$ cat src/rtl/univ_shift_reg_pkg.sv
// -----------------------------------------------------------------------------
// univ_shift_reg_pkg
//   Shared definitions for the universal shift register: the 2-bit operation
//   code type, its encodings, and a small decode helper.
//
//   Contents
//     mode_t      : 2-bit operation code carried on the `mode` port
//     MODE_HOLD   : 2'b00  keep contents
//     MODE_SHR    : 2'b01  shift towards bit 0, serial data enters the MSB
//     MODE_SHL    : 2'b10  shift towards the MSB, serial data enters bit 0
//     MODE_LOAD   : 2'b11  parallel load
//     is_shift()  : true for SHR and SHL (the operations that advance cnt)
// -----------------------------------------------------------------------------
package univ_shift_reg_pkg;

    typedef logic [1:0] mode_t;

    localparam mode_t MODE_HOLD = 2'b00;
    localparam mode_t MODE_SHR  = 2'b01;
    localparam mode_t MODE_SHL  = 2'b10;
    localparam mode_t MODE_LOAD = 2'b11;

    // Both shift directions count as one shift each; the counter tracks how
    // many shifts happened, not where the word currently sits.
    function automatic logic is_shift(input mode_t m);
        return (m == MODE_SHR) || (m == MODE_SHL);
    endfunction

endpackage : univ_shift_reg_pkg

$ cat src/rtl/univ_shift_reg_sat_counter.sv
// -----------------------------------------------------------------------------
// sat_counter
//   Saturating up-counter with synchronous clear. Counts from 0 up to MAX and
//   then sticks at MAX until cleared or reset; it never wraps.
//
//   Parameters
//     MAX      : saturation value (must fit in CW bits)
//     CW       : counter width
//
//   Ports
//     clk      in   1   rising-edge clock
//     reset_n  in   1   synchronous active-low reset, forces cnt to 0
//     en       in   1   clock enable; 0 = counter holds (clr and inc ignored)
//     clr      in   1   synchronous clear to 0 (wins over inc)
//     inc      in   1   advance by one unless already at MAX
//     cnt      out  CW  current count
//     at_max   out  1   cnt == MAX (combinational from the register)
// -----------------------------------------------------------------------------
module sat_counter #(
    parameter int MAX = 8,
    parameter int CW  = 4
) (
    input  logic          clk,
    input  logic          reset_n,
    input  logic          en,
    input  logic          clr,
    input  logic          inc,
    output logic [CW-1:0] cnt,
    output logic          at_max
);

    if (CW < 1) begin : g_bad_cw
        $error("sat_counter: CW must be at least 1");
    end
    if (MAX < 1 || MAX >= (2 ** CW)) begin : g_bad_max
        $error("sat_counter: MAX must be in 1 .. 2**CW-1");
    end

    localparam logic [CW-1:0] MAX_C = CW'(MAX);
    localparam logic [CW-1:0] ONE_C = CW'(1);

    logic [CW-1:0] cnt_q;
    logic [CW-1:0] cnt_d;

    always_comb begin
        cnt_d = cnt_q;
        if (clr) begin
            cnt_d = '0;
        end else if (inc && (cnt_q != MAX_C)) begin
            cnt_d = cnt_q + ONE_C;
        end
    end

    always_ff @(posedge clk) begin
        if (!reset_n) begin
            cnt_q <= '0;
        end else if (en) begin
            cnt_q <= cnt_d;
        end
    end

    assign cnt    = cnt_q;
    assign at_max = (cnt_q == MAX_C);

endmodule : sat_counter

$ cat src/rtl/univ_shift_reg.sv
// -----------------------------------------------------------------------------
// univ_shift_reg
//   Parametrised N-bit universal shift register: hold, shift right, shift left
//   and parallel load, with complemented outputs and both serial outputs.
//   A saturating shift counter reports how many shifts have happened since the
//   last load or reset, and full_shift flags that a whole word has moved.
//   Intended as the SERDES primitive for serial links and LED/display chains.
//
//   Optional feature (macro USR_ROTATE_EN):
//     defined   -> extra input `rot`; with rot=1 a shift recirculates the bit
//                  leaving the register instead of taking sin_msb/sin_lsb.
//     undefined -> no `rot` port; shifts always take the serial inputs.
//
//   Parameters
//     WIDTH      : storage bits, >= 2
//     RESET_VAL  : contents of q after reset
//
//   Ports
//     clk        in   1      rising-edge clock
//     reset_n    in   1      synchronous active-low reset (beats en and mode)
//     en         in   1      clock enable; 0 = q and cnt hold
//     mode       in   2      00 HOLD, 01 SHR, 10 SHL, 11 LOAD
//     d          in   WIDTH  parallel load data
//     sin_msb    in   1      serial bit entering bit WIDTH-1 on SHR
//     sin_lsb    in   1      serial bit entering bit 0 on SHL
//     rot        in   1      rotate select (only with USR_ROTATE_EN)
//     q          out  WIDTH  register contents
//     qb         out  WIDTH  ~q
//     sout_lsb   out  1      q[0], the bit leaving on SHR
//     sout_msb   out  1      q[WIDTH-1], the bit leaving on SHL
//     cnt        out  CW     shifts since last load/reset, CW = $clog2(WIDTH+1)
//     full_shift out  1      cnt == WIDTH
// -----------------------------------------------------------------------------
module univ_shift_reg
    import univ_shift_reg_pkg::*;
#(
    parameter int               WIDTH     = 8,
    parameter logic [WIDTH-1:0] RESET_VAL = '0
) (
    input  logic                         clk,
    input  logic                         reset_n,
    input  logic                         en,
    input  logic [1:0]                   mode,
    input  logic [WIDTH-1:0]             d,
    input  logic                         sin_msb,
    input  logic                         sin_lsb,
`ifdef USR_ROTATE_EN
    input  logic                         rot,
`endif
    output logic [WIDTH-1:0]             q,
    output logic [WIDTH-1:0]             qb,
    output logic                         sout_lsb,
    output logic                         sout_msb,
    output logic [$clog2(WIDTH+1)-1:0]   cnt,
    output logic                         full_shift
);

    localparam int CW = $clog2(WIDTH + 1);

    if (WIDTH < 2) begin : g_bad_width
        $error("univ_shift_reg: WIDTH must be at least 2");
    end

    mode_t            mode_w;
    logic             rot_w;
    logic             fill_msb;
    logic             fill_lsb;
    logic [WIDTH-1:0] q_q;
    logic [WIDTH-1:0] q_d;
    logic             cnt_clr;
    logic             cnt_inc;

    assign mode_w = mode_t'(mode);

`ifdef USR_ROTATE_EN
    assign rot_w = rot;
`else
    assign rot_w = 1'b0;
`endif

    // In rotate mode the bit falling off one end re-enters at the other, so
    // a WIDTH-long run of rotates returns the word to its starting position.
    assign fill_msb = rot_w ? q_q[0]       : sin_msb;
    assign fill_lsb = rot_w ? q_q[WIDTH-1] : sin_lsb;

    always_comb begin
        q_d = q_q;
        unique case (mode_w)
            MODE_HOLD: q_d = q_q;
            MODE_SHR:  q_d = {fill_msb, q_q[WIDTH-1:1]};
            MODE_SHL:  q_d = {q_q[WIDTH-2:0], fill_lsb};
            MODE_LOAD: q_d = d;
            default:   q_d = q_q;
        endcase
    end

    always_ff @(posedge clk) begin
        if (!reset_n) begin
            q_q <= RESET_VAL;
        end else if (en) begin
            q_q <= q_d;
        end
    end

    // A load starts a fresh word, so it clears the count; shifts advance it.
    assign cnt_clr = (mode_w == MODE_LOAD);
    assign cnt_inc = is_shift(mode_w);

    sat_counter #(
        .MAX (WIDTH),
        .CW  (CW)
    ) u_cnt (
        .clk     (clk),
        .reset_n (reset_n),
        .en      (en),
        .clr     (cnt_clr),
        .inc     (cnt_inc),
        .cnt     (cnt),
        .at_max  (full_shift)
    );

    assign q        = q_q;
    assign qb       = ~q_q;
    assign sout_lsb = q_q[0];
    assign sout_msb = q_q[WIDTH-1];

endmodule : univ_shift_reg

$ cat config.mk
export PLATFORM = ihp-sg13g2
export DESIGN_NAME = univ_shift_reg
export DESIGN_NICKNAME = d
export VERILOG_FILES = /design/src/rtl/univ_shift_reg_pkg.sv /design/src/rtl/univ_shift_reg_sat_counter.sv /design/src/rtl/univ_shift_reg.sv
export SDC_FILE = /design/constraint.sdc
export NUM_CORES = 1
export LEC_CHECK = 0
export BUFFER_PORTS_ARGS = -buffer_cell sg13g2_buf_2
export CORE_MARGIN = 20
export CORE_UTILIZATION = 35
export DETAILED_ROUTE_END_ITERATION = 10
export SYNTH_ARGS = -nofsm -noshare
export SYNTH_HDL_FRONTEND = slang
export SYNTH_HIERARCHICAL = 1
export SYNTH_SLANG_ARGS = --single-unit
$ cat constraint.sdc
create_clock -name clk -period 2.1 [get_ports clk]
set_input_delay 0.42 -clock clk [delete_from_list [all_inputs] [get_ports clk]]
set_output_delay 0.42 -clock clk [all_outputs]
set_load 0.01 [all_outputs]
==> impl_metrics.py, run 1 <==
metrics = {
    "synthesis": {
        "synthCells": 91,
        "ys.flop_type": "dfrbpq_1",
        "yosysMostFrequentCell": "o21ai_1",
        "ys_seq_area_share_pct": 41.9,
        "yosysTopAreaCell": "dfrbpq_1",
        "yosys-top-cells-area": "dfrbpq_1, o21ai_1, a221oi_1, nand2b_1, inv_1",
        "synthDistinctLibCells": 26,
        "avgSynthCellArea_um2": 15.4,
        "synth_top_cell_area_share_pct": 41.9,
        "ys_ff_latch": 12,
        "synth_area_um2": 1400,
        "yosys_warnings": 4,
        "synthTopCellsByCount": "o21ai_1, dfrbpq_1, inv_1",
    },
    "clock_tree": {
        "cts.clk_slew.worst_paths_ns": 0.07,
        "cts.path.max_buffers": 2,
        "cts_tree": "done",
        "clock-sinks": 12,
        "cts-resized-gates": 0,
        "root_buffer": "buf_2",
        "cts_buffers": 3,
        "cts_setup_buffers": 0,
        "cts_hold_buf": 0,
        "insertion_delay_ns": 0.17,
        "h-tree-depth": 1,
    },
    "run": {
        "cap_violations": 0,
    },
    "routing": {
        "drtAntennaViolNets": 0,
        "routed_wirelength_um": 3100,
        "drtPass1Iterations": 4,
        "drt_iter0_drc": 53,
        "route.vias.total": 765,
        "routedWlPerCell_um": 22.6,
        "drc_errors": 0,
        "viasPerCell": 5.58,
    },
    "power": {
        "intPower_uw": 388,
        "power_frac_clock_pct": 15.5,
        "seqPwrFrac_pct": 68.1,
        "swShare_pct": 20.4,
        "ir_drop_v": 0.00186,
        "power.switching_uw": 99.5,
        "combPwrFrac_pct": 16.4,
        "powerDensity_nw_per_um2": 280,
        "p_leak_uw": 0.132,
    },
    "hold_path": {
        "min_path_cells": 2,
        "hold_class": "reg2reg",
        "hp-start": "u_cnt/cnt[3]",
    },
    "placed_design": {
        "dpl_cell_area_um2": 1720,
        "post-dp-hpwl_um": 2570,
        "preCtsSetupSlack_ns": 0.835,
        "gp_congestion": 0.542,
        "port_buffers": 37,
    },
    "worst_setup_path": {
        "start_kind": "flop",
        "worstRegToRegCells": 3,
        "endpoint_kind": "output pin",
        "cp.arrival_ns": 0.73,
        "critPathKind": "reg2out",
        "regToRegSetupSlack_ns": 1.35,
        "cp.required_ns": 1.68,
        "critPathMaxFanout": 8,
        "regToRegStartpoint": "u_cnt/cnt[0]",
        "cp-startpoint": "u_cnt/cnt[0]",
    },
    "global_route": {
        "first_global_vias": 753,
        "use_metal2_pct": 10.5,
        "grt_pass1_wl_um": 4820,
        "antenna_found_initial": 0,
        "grt_max_degree": 9,
        "track_usage_pct": 4.19,
        "metal3_usage_pct": 6.72,
        "grt_util_metal4_pct": 0,
        "grt.busiest_layer": "Metal2",
        "grt_overflow": 0,
    },
    "floorplan": {
        "fp.dieW_um": 103,
        "fp.dieArea_um2": 10700,
        "pin_count": 38,
        "n_tap_cell": 0,
        "die_h_um": 103,
        "rows": 16,
        "coreArea_um2": 3800,
        "start_util_pct": 36.9,
    },
    "timing": {
        "worst-slew-pin-transition_ns": 0.444,
        "layout_worst_path_cycle_share_pct": 54.7,
        "whs_ns": 0.351,
        "setup_viol_count_final": 0,
        "maxSlewHeadroom_pct": 82.3,
        "fmax_mhz": 870,
        "drv_fanout": 0,
        "hold_viol": 0,
        "setup_slack_ns": 0.950,
        "fin_crit_ns": 1.15,
        "slew_violations": 0,
        "clock_skew_ns": 0.000584,
        "finalSetupTns_ns": 0,
        "rsz0062_at_grt": "no",
    },
    "layout": {
        "syn2layout_area_growth_pct": 24.5,
        "diodes": 0,
        "fill_cells": 252,
        "stdcell_area_um2": 1750,
        "fin_util_pct": 45.9,
        "layout.nets": 154,
        "drive_gt1_share_pct": 32.1,
    },
    "run_status": {
        "status": "completed",
    },
}
## stage by stage
| step | instances | total power, uW |
|---|---|---|
| 2_1_floorplan | 101 | 386 |
| 3_3_place_gp | 134 | 419 |
| 3_5_place_dp | 134 | 420 |
| 4_1_cts | 137 | 494 |
| 5_1_grt | 137 | 512 |
| 6_report | 137 | 488 |
## per-layer routing
layer | vias up | routed length, um | part of all wire (%)
Metal1 | 408 | - | -
Metal2 | 337 | 1560 | 50
Metal5 | - | 3 | 0.097
Metal4 | 2 | 54 | 1.7
Metal3 | 18 | 1480 | 48
## layout by cell type, fill, tap and decap left out, drive strengths merged
cell type,n
buf,43
o21ai,20
dfrbpq,12
tiehi,12
inv,11
nand2b,10
a221oi,8
a21oi,4
nor2,3
nand2,3
and2,2
nand3b,2
xor2,1
nor4,1
and3,1
a22oi,1
nor3,1
or4,1
and4,1
## power by group through the flow
stage                     sequential [uW]  combinational, uW  clock (uW)
final                                 332               80.2        75.7
after global routing                  333               89.9        89.4
after CTS                             332               81.4        80.8
after detailed placement              339               81.2           0
after global placement                339               80.4           0
after floorplan                       339               46.6           0
## worst paths after layout
path,end
min,u_cnt/cnt[3]
max,full_shift
max reg2reg,u_cnt/cnt[0]
min reg2reg,u_cnt/cnt[3]
## worst max-delay path, stage by stage, from the launching register on
cell and delay (ns):
dfrbpq_1 0.26, nor4_2 0.18, buf_2 0.13
## registers in the layout, indices dropped and copies added (netlist names)
name / flops
q: 8
u_cnt/cnt: 4
## area by class of cell
cell class	instances	area, um2	area share [%]
tie cells	12	87.1	4.99
clock buffers	3	27.2	1.56
inverters	11	65.3	3.74
multi-input cells	59	621	35.6
flip-flops and latches	12	588	33.7
repair buffers	40	357	20.5
## kinds of logic after synthesis
logic type	synth area share, %
compound gates	25.0
buf+inv	12.8
simple gates	18.2
flops	41.9
other cells	1.03
xor+xnor	1.03
No activity file was read; power rests on OpenSTA's default activity.
==> run 2, diff against run 1 <==
ABC_AREA = 1   (was default)
clock period = 1.19 ns   (was 2.1 ns; I/O delays follow)
==> run 2 against run 1 <==
Die area up 8.4%. Core utilization up 1.1 points. Global-route usage up 0.36 points. Setup slack worse by 0.66 ns. Via count up 16%. Non-clock buffer count up 2. Routed wire length up 16%. Highest routed layer is now Metal4.
==> impl_metrics.py, run 2 <==
metrics = {
    "worst_setup_path": {
        "endpoint_kind": "output pin",
        "crit_path_end": "full_shift",
        "cp.required_ns": 0.95,
        "worstRegToRegCells": 7,
        "regToRegSetupSlack_ns": 0.37,
        "regToRegStartpoint": "u_cnt/cnt[0]",
        "cp.arrival_ns": 0.67,
        "crit-reg2reg-capture": "u_cnt/cnt[3]",
        "cp-startpoint": "u_cnt/cnt[0]",
        "critPathKind": "reg2out",
        "start_kind": "flop",
        "critPathMaxFanout": 5,
    },
    "timing": {
        "worst-slew-pin-transition_ns": 0.180,
        "layout_worst_path_cycle_share_pct": 76.0,
        "drv_fanout": 0,
        "finalSetupTns_ns": 0,
        "fmax_mhz": 1110,
        "maxSlewHeadroom_pct": 92.8,
        "slew_violations": 0,
        "hold_viol": 0,
        "setup_viol_count_final": 0,
        "rsz0062_at_grt": "no",
        "clock_skew_ns": 0.000379,
        "fin_crit_ns": 0.904,
    },
    "placed_design": {
        "post-dp-hpwl_um": 2950,
        "gp_congestion": 0.520,
        "dp.cells": 177,
        "port_buffers": 37,
    },
    "clock_tree": {
        "cts.clk_slew.worst_paths_ns": 0.07,
        "cts_buffers": 3,
        "h-tree-depth": 1,
        "cts_setup_buffers": 0,
        "cts_tree": "done",
        "root_buffer": "buf_2",
        "insertion_delay_ns": 0.17,
        "cts_hold_buf": 0,
        "cts.path.max_buffers": 2,
        "cts-resized-gates": 0,
        "clock-sinks": 12,
    },
    "synthesis": {
        "avgSynthCellArea_um2": 12.3,
        "ys_seq_area_share_pct": 36.8,
        "yosys_warnings": 4,
        "yosysMostFrequentCell": "nand3_1",
        "synth_top_cell_area_share_pct": 36.8,
        "ys.flop_type": "dfrbpq_1",
        "synthCells": 130,
        "ys_ff_latch": 12,
        "synthTopCellsByCount": "nand3_1, nand2_1, inv_1",
        "synth_area_um2": 1600,
        "yosysTopAreaCell": "dfrbpq_1",
        "yosys-top-cells-area": "dfrbpq_1, nand3_1, nand2_1, nor2b_2, nor2b_1",
        "synthDistinctLibCells": 18,
    },
    "floorplan": {
        "rows": 17,
        "pin_count": 38,
        "n_tap_cell": 0,
        "die_h_um": 108,
        "fp.dieW_um": 108,
        "fp.dieArea_um2": 11600,
        "start_util_pct": 37.0,
        "coreArea_um2": 4320,
    },
    "routing": {
        "drc_errors": 0,
        "route.vias.total": 888,
        "routedWlPerCell_um": 19.9,
        "drtPass1Iterations": 2,
        "drt_iter0_drc": 37,
        "viasPerCell": 4.93,
        "routed_wirelength_um": 3590,
        "drtAntennaViolNets": 0,
    },
    "hold_path": {
        "hold_class": "in2reg",
    },
    "global_route": {
        "grt_overflow": 0,
        "metal3_usage_pct": 6.54,
        "track_usage_pct": 4.55,
        "grt_pass1_wl_um": 5730,
        "first_global_vias": 927,
        "use_metal2_pct": 12.4,
        "antenna_found_initial": 0,
        "grt_max_degree": 9,
        "grt_util_metal4_pct": 0,
        "grt.busiest_layer": "Metal2",
    },
    "power": {
        "ir_drop_v": 0.00257,
        "power_uw": 923,
        "p_leak_uw": 0.147,
        "powerDensity_nw_per_um2": 455,
    },
    "layout": {
        "layout.nets": 197,
        "syn2layout_area_growth_pct": 27.0,
        "drive_gt1_share_pct": 33.3,
        "layout_common_cells": "buf_2, nand3_1, nand2_1",
        "fill_cells": 295,
        "diodes": 0,
        "largest_reg_flops": 8,
        "layoutNonFillerInstCount": 180,
        "final_common_cell": "buf_2",
    },
    "run_status": {
        "status": "completed",
    },
    "run": {
        "cap_violations": 0,
    },
}
[run 2: changes by cell type after synthesis, moves of 5 or more]
cell	before	now
nand3_1	0	28
nor2b_1	0	10
a221oi_1	8	0
a21oi_1	3	9
nand2b_1	9	1
nor2b_2	0	9
nand2_1	3	18
o21ai_1	20	1
inv_1	10	15
[run 2: cells by family after synthesis]
group | synth area share [%]
XOR/XNOR | 0.909
AO/OA/AOI/OAI | 5.68
buffers and inverters | 9.43
AND/OR/NAND/NOR | 46.3
other | 0.909
flip-flops | 36.8
[run 2: worst max-delay path, cell delays in order, from the launching register on]
cell	delay [ns]
dfrbpq_1	0.23
nor2_2	0.09
nand2_2	0.07
inv_1	0.03
buf_2	0.08
[run 2: worst min path at each step]
stage	start	endpoint	slack [ns]	cells past startpoint
after global routing	reset_n	u_cnt/cnt[2]	0.23	3
final	reset_n	u_cnt/cnt[2]	0.24	3
after global placement	u_cnt/cnt[2]	u_cnt/cnt[2]	0.32	2
after floorplan	reset_n	u_cnt/cnt[2]	0.32	2
after detailed placement	u_cnt/cnt[2]	u_cnt/cnt[2]	0.33	2
after CTS	reset_n	u_cnt/cnt[2]	0.22	3
[run 2: final cells by class]
cell class	count	area, um2	area share, %
clock buffer	3	27.2	1.34
inverter	19	111	5.46
multi-input combinational	92	844	41.6
sequential	12	588	29.0
tie	12	87.1	4.29
timing repair buffer	42	372	18.3
[run 2: stage by stage]
stage	setup slack [ns]	area [um2]	hold slack (ns)	utilization [%]
floorplan	0.281	1670	0.317	-
global placement	0.252	2000	0.322	46.3
detailed placement	0.226	2000	0.334	46.3
CTS	0.273	2030	0.224	47.0
global route	0.220	2030	0.227	47.0
finish	0.286	2030	0.235	47.0
[run 2: where the power goes]
| part | internal [uW] | total, uW | switching (uW) |
|---|---|---|---|
| combinational | 92.3 | 195 | 103 |
| sequential | 573 | 591 | 17.5 |
| clock | 50.7 | 137 | 86.3 |
[run 2: per-layer routing]
metal	vias to the layer above	share of wire [%]	routed length [um]
Metal4	0	0.78	28
Metal5	-	0	0
Metal3	6	40	1450
Metal1	506	-	-
Metal2	376	59	2110
==> run 3, diff against run 2 <==
clock period = 0.8 ns   (was 1.19 ns; I/O delays follow)
==> run 3 against run 2 <==
Design area grew 5.6%. Sequential share of layout area shrank 1.3 points. Setup slack got worse by 0.28 ns. Clock skew up 0.0025 ns. Critical path type is now reg2reg. Largest cell class unchanged. Largest power group unchanged. Core utilization increased by 2.6 points.
==> impl_metrics.py, run 3 (synthesis gave the netlist of run 2 again) <==
metrics = {
    "run_status": {
        "status": "completed",
    },
    "timing": {
        "layout_worst_path_cycle_share_pct": 99.7,
        "finalSetupTns_ns": 0,
        "setup_viol_count_final": 0,
        "drv_fanout": 0,
        "clock_skew_ns": 0.00284,
        "rsz0062_at_grt": "yes",
        "hold_viol": 0,
        "worst-slew-pin-transition_ns": 0.180,
        "fmax_mhz": 1250,
        "fin_crit_ns": 0.798,
        "whs_ns": 0.165,
        "maxSlewHeadroom_pct": 92.8,
        "slew_violations": 0,
    },
    "routing": {
        "route.vias.total": 939,
        "routed.top_layer": "Metal4",
        "metal4_wirelength_um": 59,
        "viasPerCell": 4.97,
        "drtPass1Iterations": 4,
        "routedWlPerCell_um": 20.0,
        "drtAntennaViolNets": 0,
        "wl_metal2_um": 2080,
        "drt_iter0_drc": 34,
        "drc_errors": 0,
        "metal3_length_um": 1630,
        "routed_wirelength_um": 3770,
    },
    "worst_setup_path": {
        "crit_buf_inv": 1,
        "regToRegSetupSlack_ns": 0.002,
        "critPathMaxStageDelay_ns": 0.20,
        "crit_top_cell": "nand2_2",
        "worstRegToRegCells": 9,
        "crit-reg2reg-capture": "u_cnt/cnt[3]",
        "cp.arrival_ns": 0.86,
        "cp_slowest_cell": "dfrbpq_1",
        "crit_family": "simple AND/OR/NAND/NOR gates",
        "critPathKind": "reg2reg",
        "start_kind": "flop",
        "cp.required_ns": 0.86,
        "regToRegStartpoint": "u_cnt/cnt[3]",
        "endpoint_kind": "flop",
        "crit_chain": "inv_2 > nor2_2 > nand2_2 > nand2_2 > nand2_2 > nand2_2 > nor2b_1 > nor2b_1 > nor2_1",
        "critPathMaxFanout": 5,
    },
    "power": {
        "powerDensity_nw_per_um2": 653,
        "swShare_pct": 22.4,
        "ir_drop_v": 0.0106,
        "power_frac_clock_pct": 14.3,
        "seqPwrFrac_pct": 63.0,
        "combPwrFrac_pct": 22.7,
        "power.switching_uw": 314,
        "p_leak_uw": 0.142,
        "power_uw": 1400,
        "intPower_uw": 1090,
    },
    "clock_tree": {
        "clock-sinks": 12,
        "cts.clk_slew.worst_paths_ns": 0.07,
        "cts_hold_buf": 0,
        "root_buffer": "buf_2",
        "cts_tree": "done",
        "cts_buffers": 3,
        "insertion_delay_ns": 0.17,
        "cts.path.max_buffers": 2,
        "h-tree-depth": 1,
    },
    "floorplan": {
        "coreArea_um2": 4320,
        "start_util_pct": 37.0,
        "fp.dieArea_um2": 11600,
        "rows": 17,
        "die_h_um": 108,
        "n_tap_cell": 0,
        "pin_count": 38,
        "fp.dieW_um": 108,
    },
    "hold_path": {
        "hold_class": "in2reg",
        "whs_endpoint": "u_cnt/cnt[2]",
        "min_path_cells": 3,
        "hp-start": "reset_n",
    },
    "placed_design": {
        "port_buffers": 37,
        "dpl_cell_area_um2": 2090,
        "post-dp-hpwl_um": 3080,
        "dp.cells": 184,
        "gp_congestion": 0.504,
    },
    "layout": {
        "stdcell_area_um2": 2140,
        "syn2layout_area_growth_pct": 34.2,
        "largest_reg_flops": 8,
        "layoutNonFillerInstCount": 189,
        "layout_common_cells": "buf_2, nand3_1, nand2_1",
        "final_common_cell": "buf_2",
        "diodes": 0,
        "layout.nets": 206,
        "drive_gt1_share_pct": 38.6,
    },
    "global_route": {
        "antenna_found_initial": 0,
        "grt_pass1_wl_um": 5700,
        "grt_max_degree": 9,
        "track_usage_pct": 4.57,
        "first_global_vias": 945,
        "grt_overflow": 0,
    },
    "run": {
        "cap_violations": 0,
    },
}
[run 3: cell types whose count changed in the layout (fill, tap and decap cells not counted), sizes merged]
cell  delta
buf      +9
[run 3: worst max path at each step]
| stage | start | to | cells past startpoint |
|---|---|---|---|
| final | u_cnt/cnt[3] | u_cnt/cnt[3] | 9 |
| after floorplan | mode[1] | u_cnt/cnt[3] | 8 |
| after detailed placement | mode[1] | u_cnt/cnt[3] | 9 |
| after CTS | u_cnt/cnt[3] | full_shift | 5 |
| after global routing | u_cnt/cnt[3] | u_cnt/cnt[1] | 8 |
| after global placement | mode[1] | u_cnt/cnt[3] | 9 |
[run 3: per-layer routing]
layer / global-route usage (%) / up-vias
Metal5: 0 / -
Metal1: - / 526
Metal2: 11.8 / 399
Metal3: 7.09 / 14
Metal4: 0 / 0
[run 3: final cells by class]
class / count / area [um2]
Clock buffer: 3 / 27.2
Fill cell: 285 / 2180
Inverter: 19 / 112
Multi-Input combinational cell: 92 / 855
Sequential cell: 12 / 593
Tie cell: 12 / 87.1
Timing Repair Buffer: 51 / 468
[run 3: power by group through the flow]
stage / sequential (uW) / clock, uW / combinational (uW)
2_1_floorplan: 898 / 0 / 171
3_3_place_gp: 893 / 0 / 311
3_5_place_dp: 894 / 0 / 317
4_1_cts: 878 / 215 / 319
5_1_grt: 884 / 226 / 353
6_report: 882 / 200 / 318
[run 3: timing repair]
item	4_1_cts	5_1_grt
setup buffers	0	2
resized for setup	3	3
endpoints found under the setup margin	3	5
pin swaps	0	2
[run 3: worst min-delay path, delay by kind of cell]
kind	cells	cell delay [ns]
AOI/OAI and AO/OA	1	0.03
buffers and inverters	2	0.12
[run 3: metrics by stage]
step	setup slack, ns	utilization (%)
detailed placement	-0.0710	48.4
floorplan	-0.0285	-
global placement	-0.0336	48.4
finish	0.00202	49.6
CTS	-0.0147	49.1
global route	-0.0669	49.6
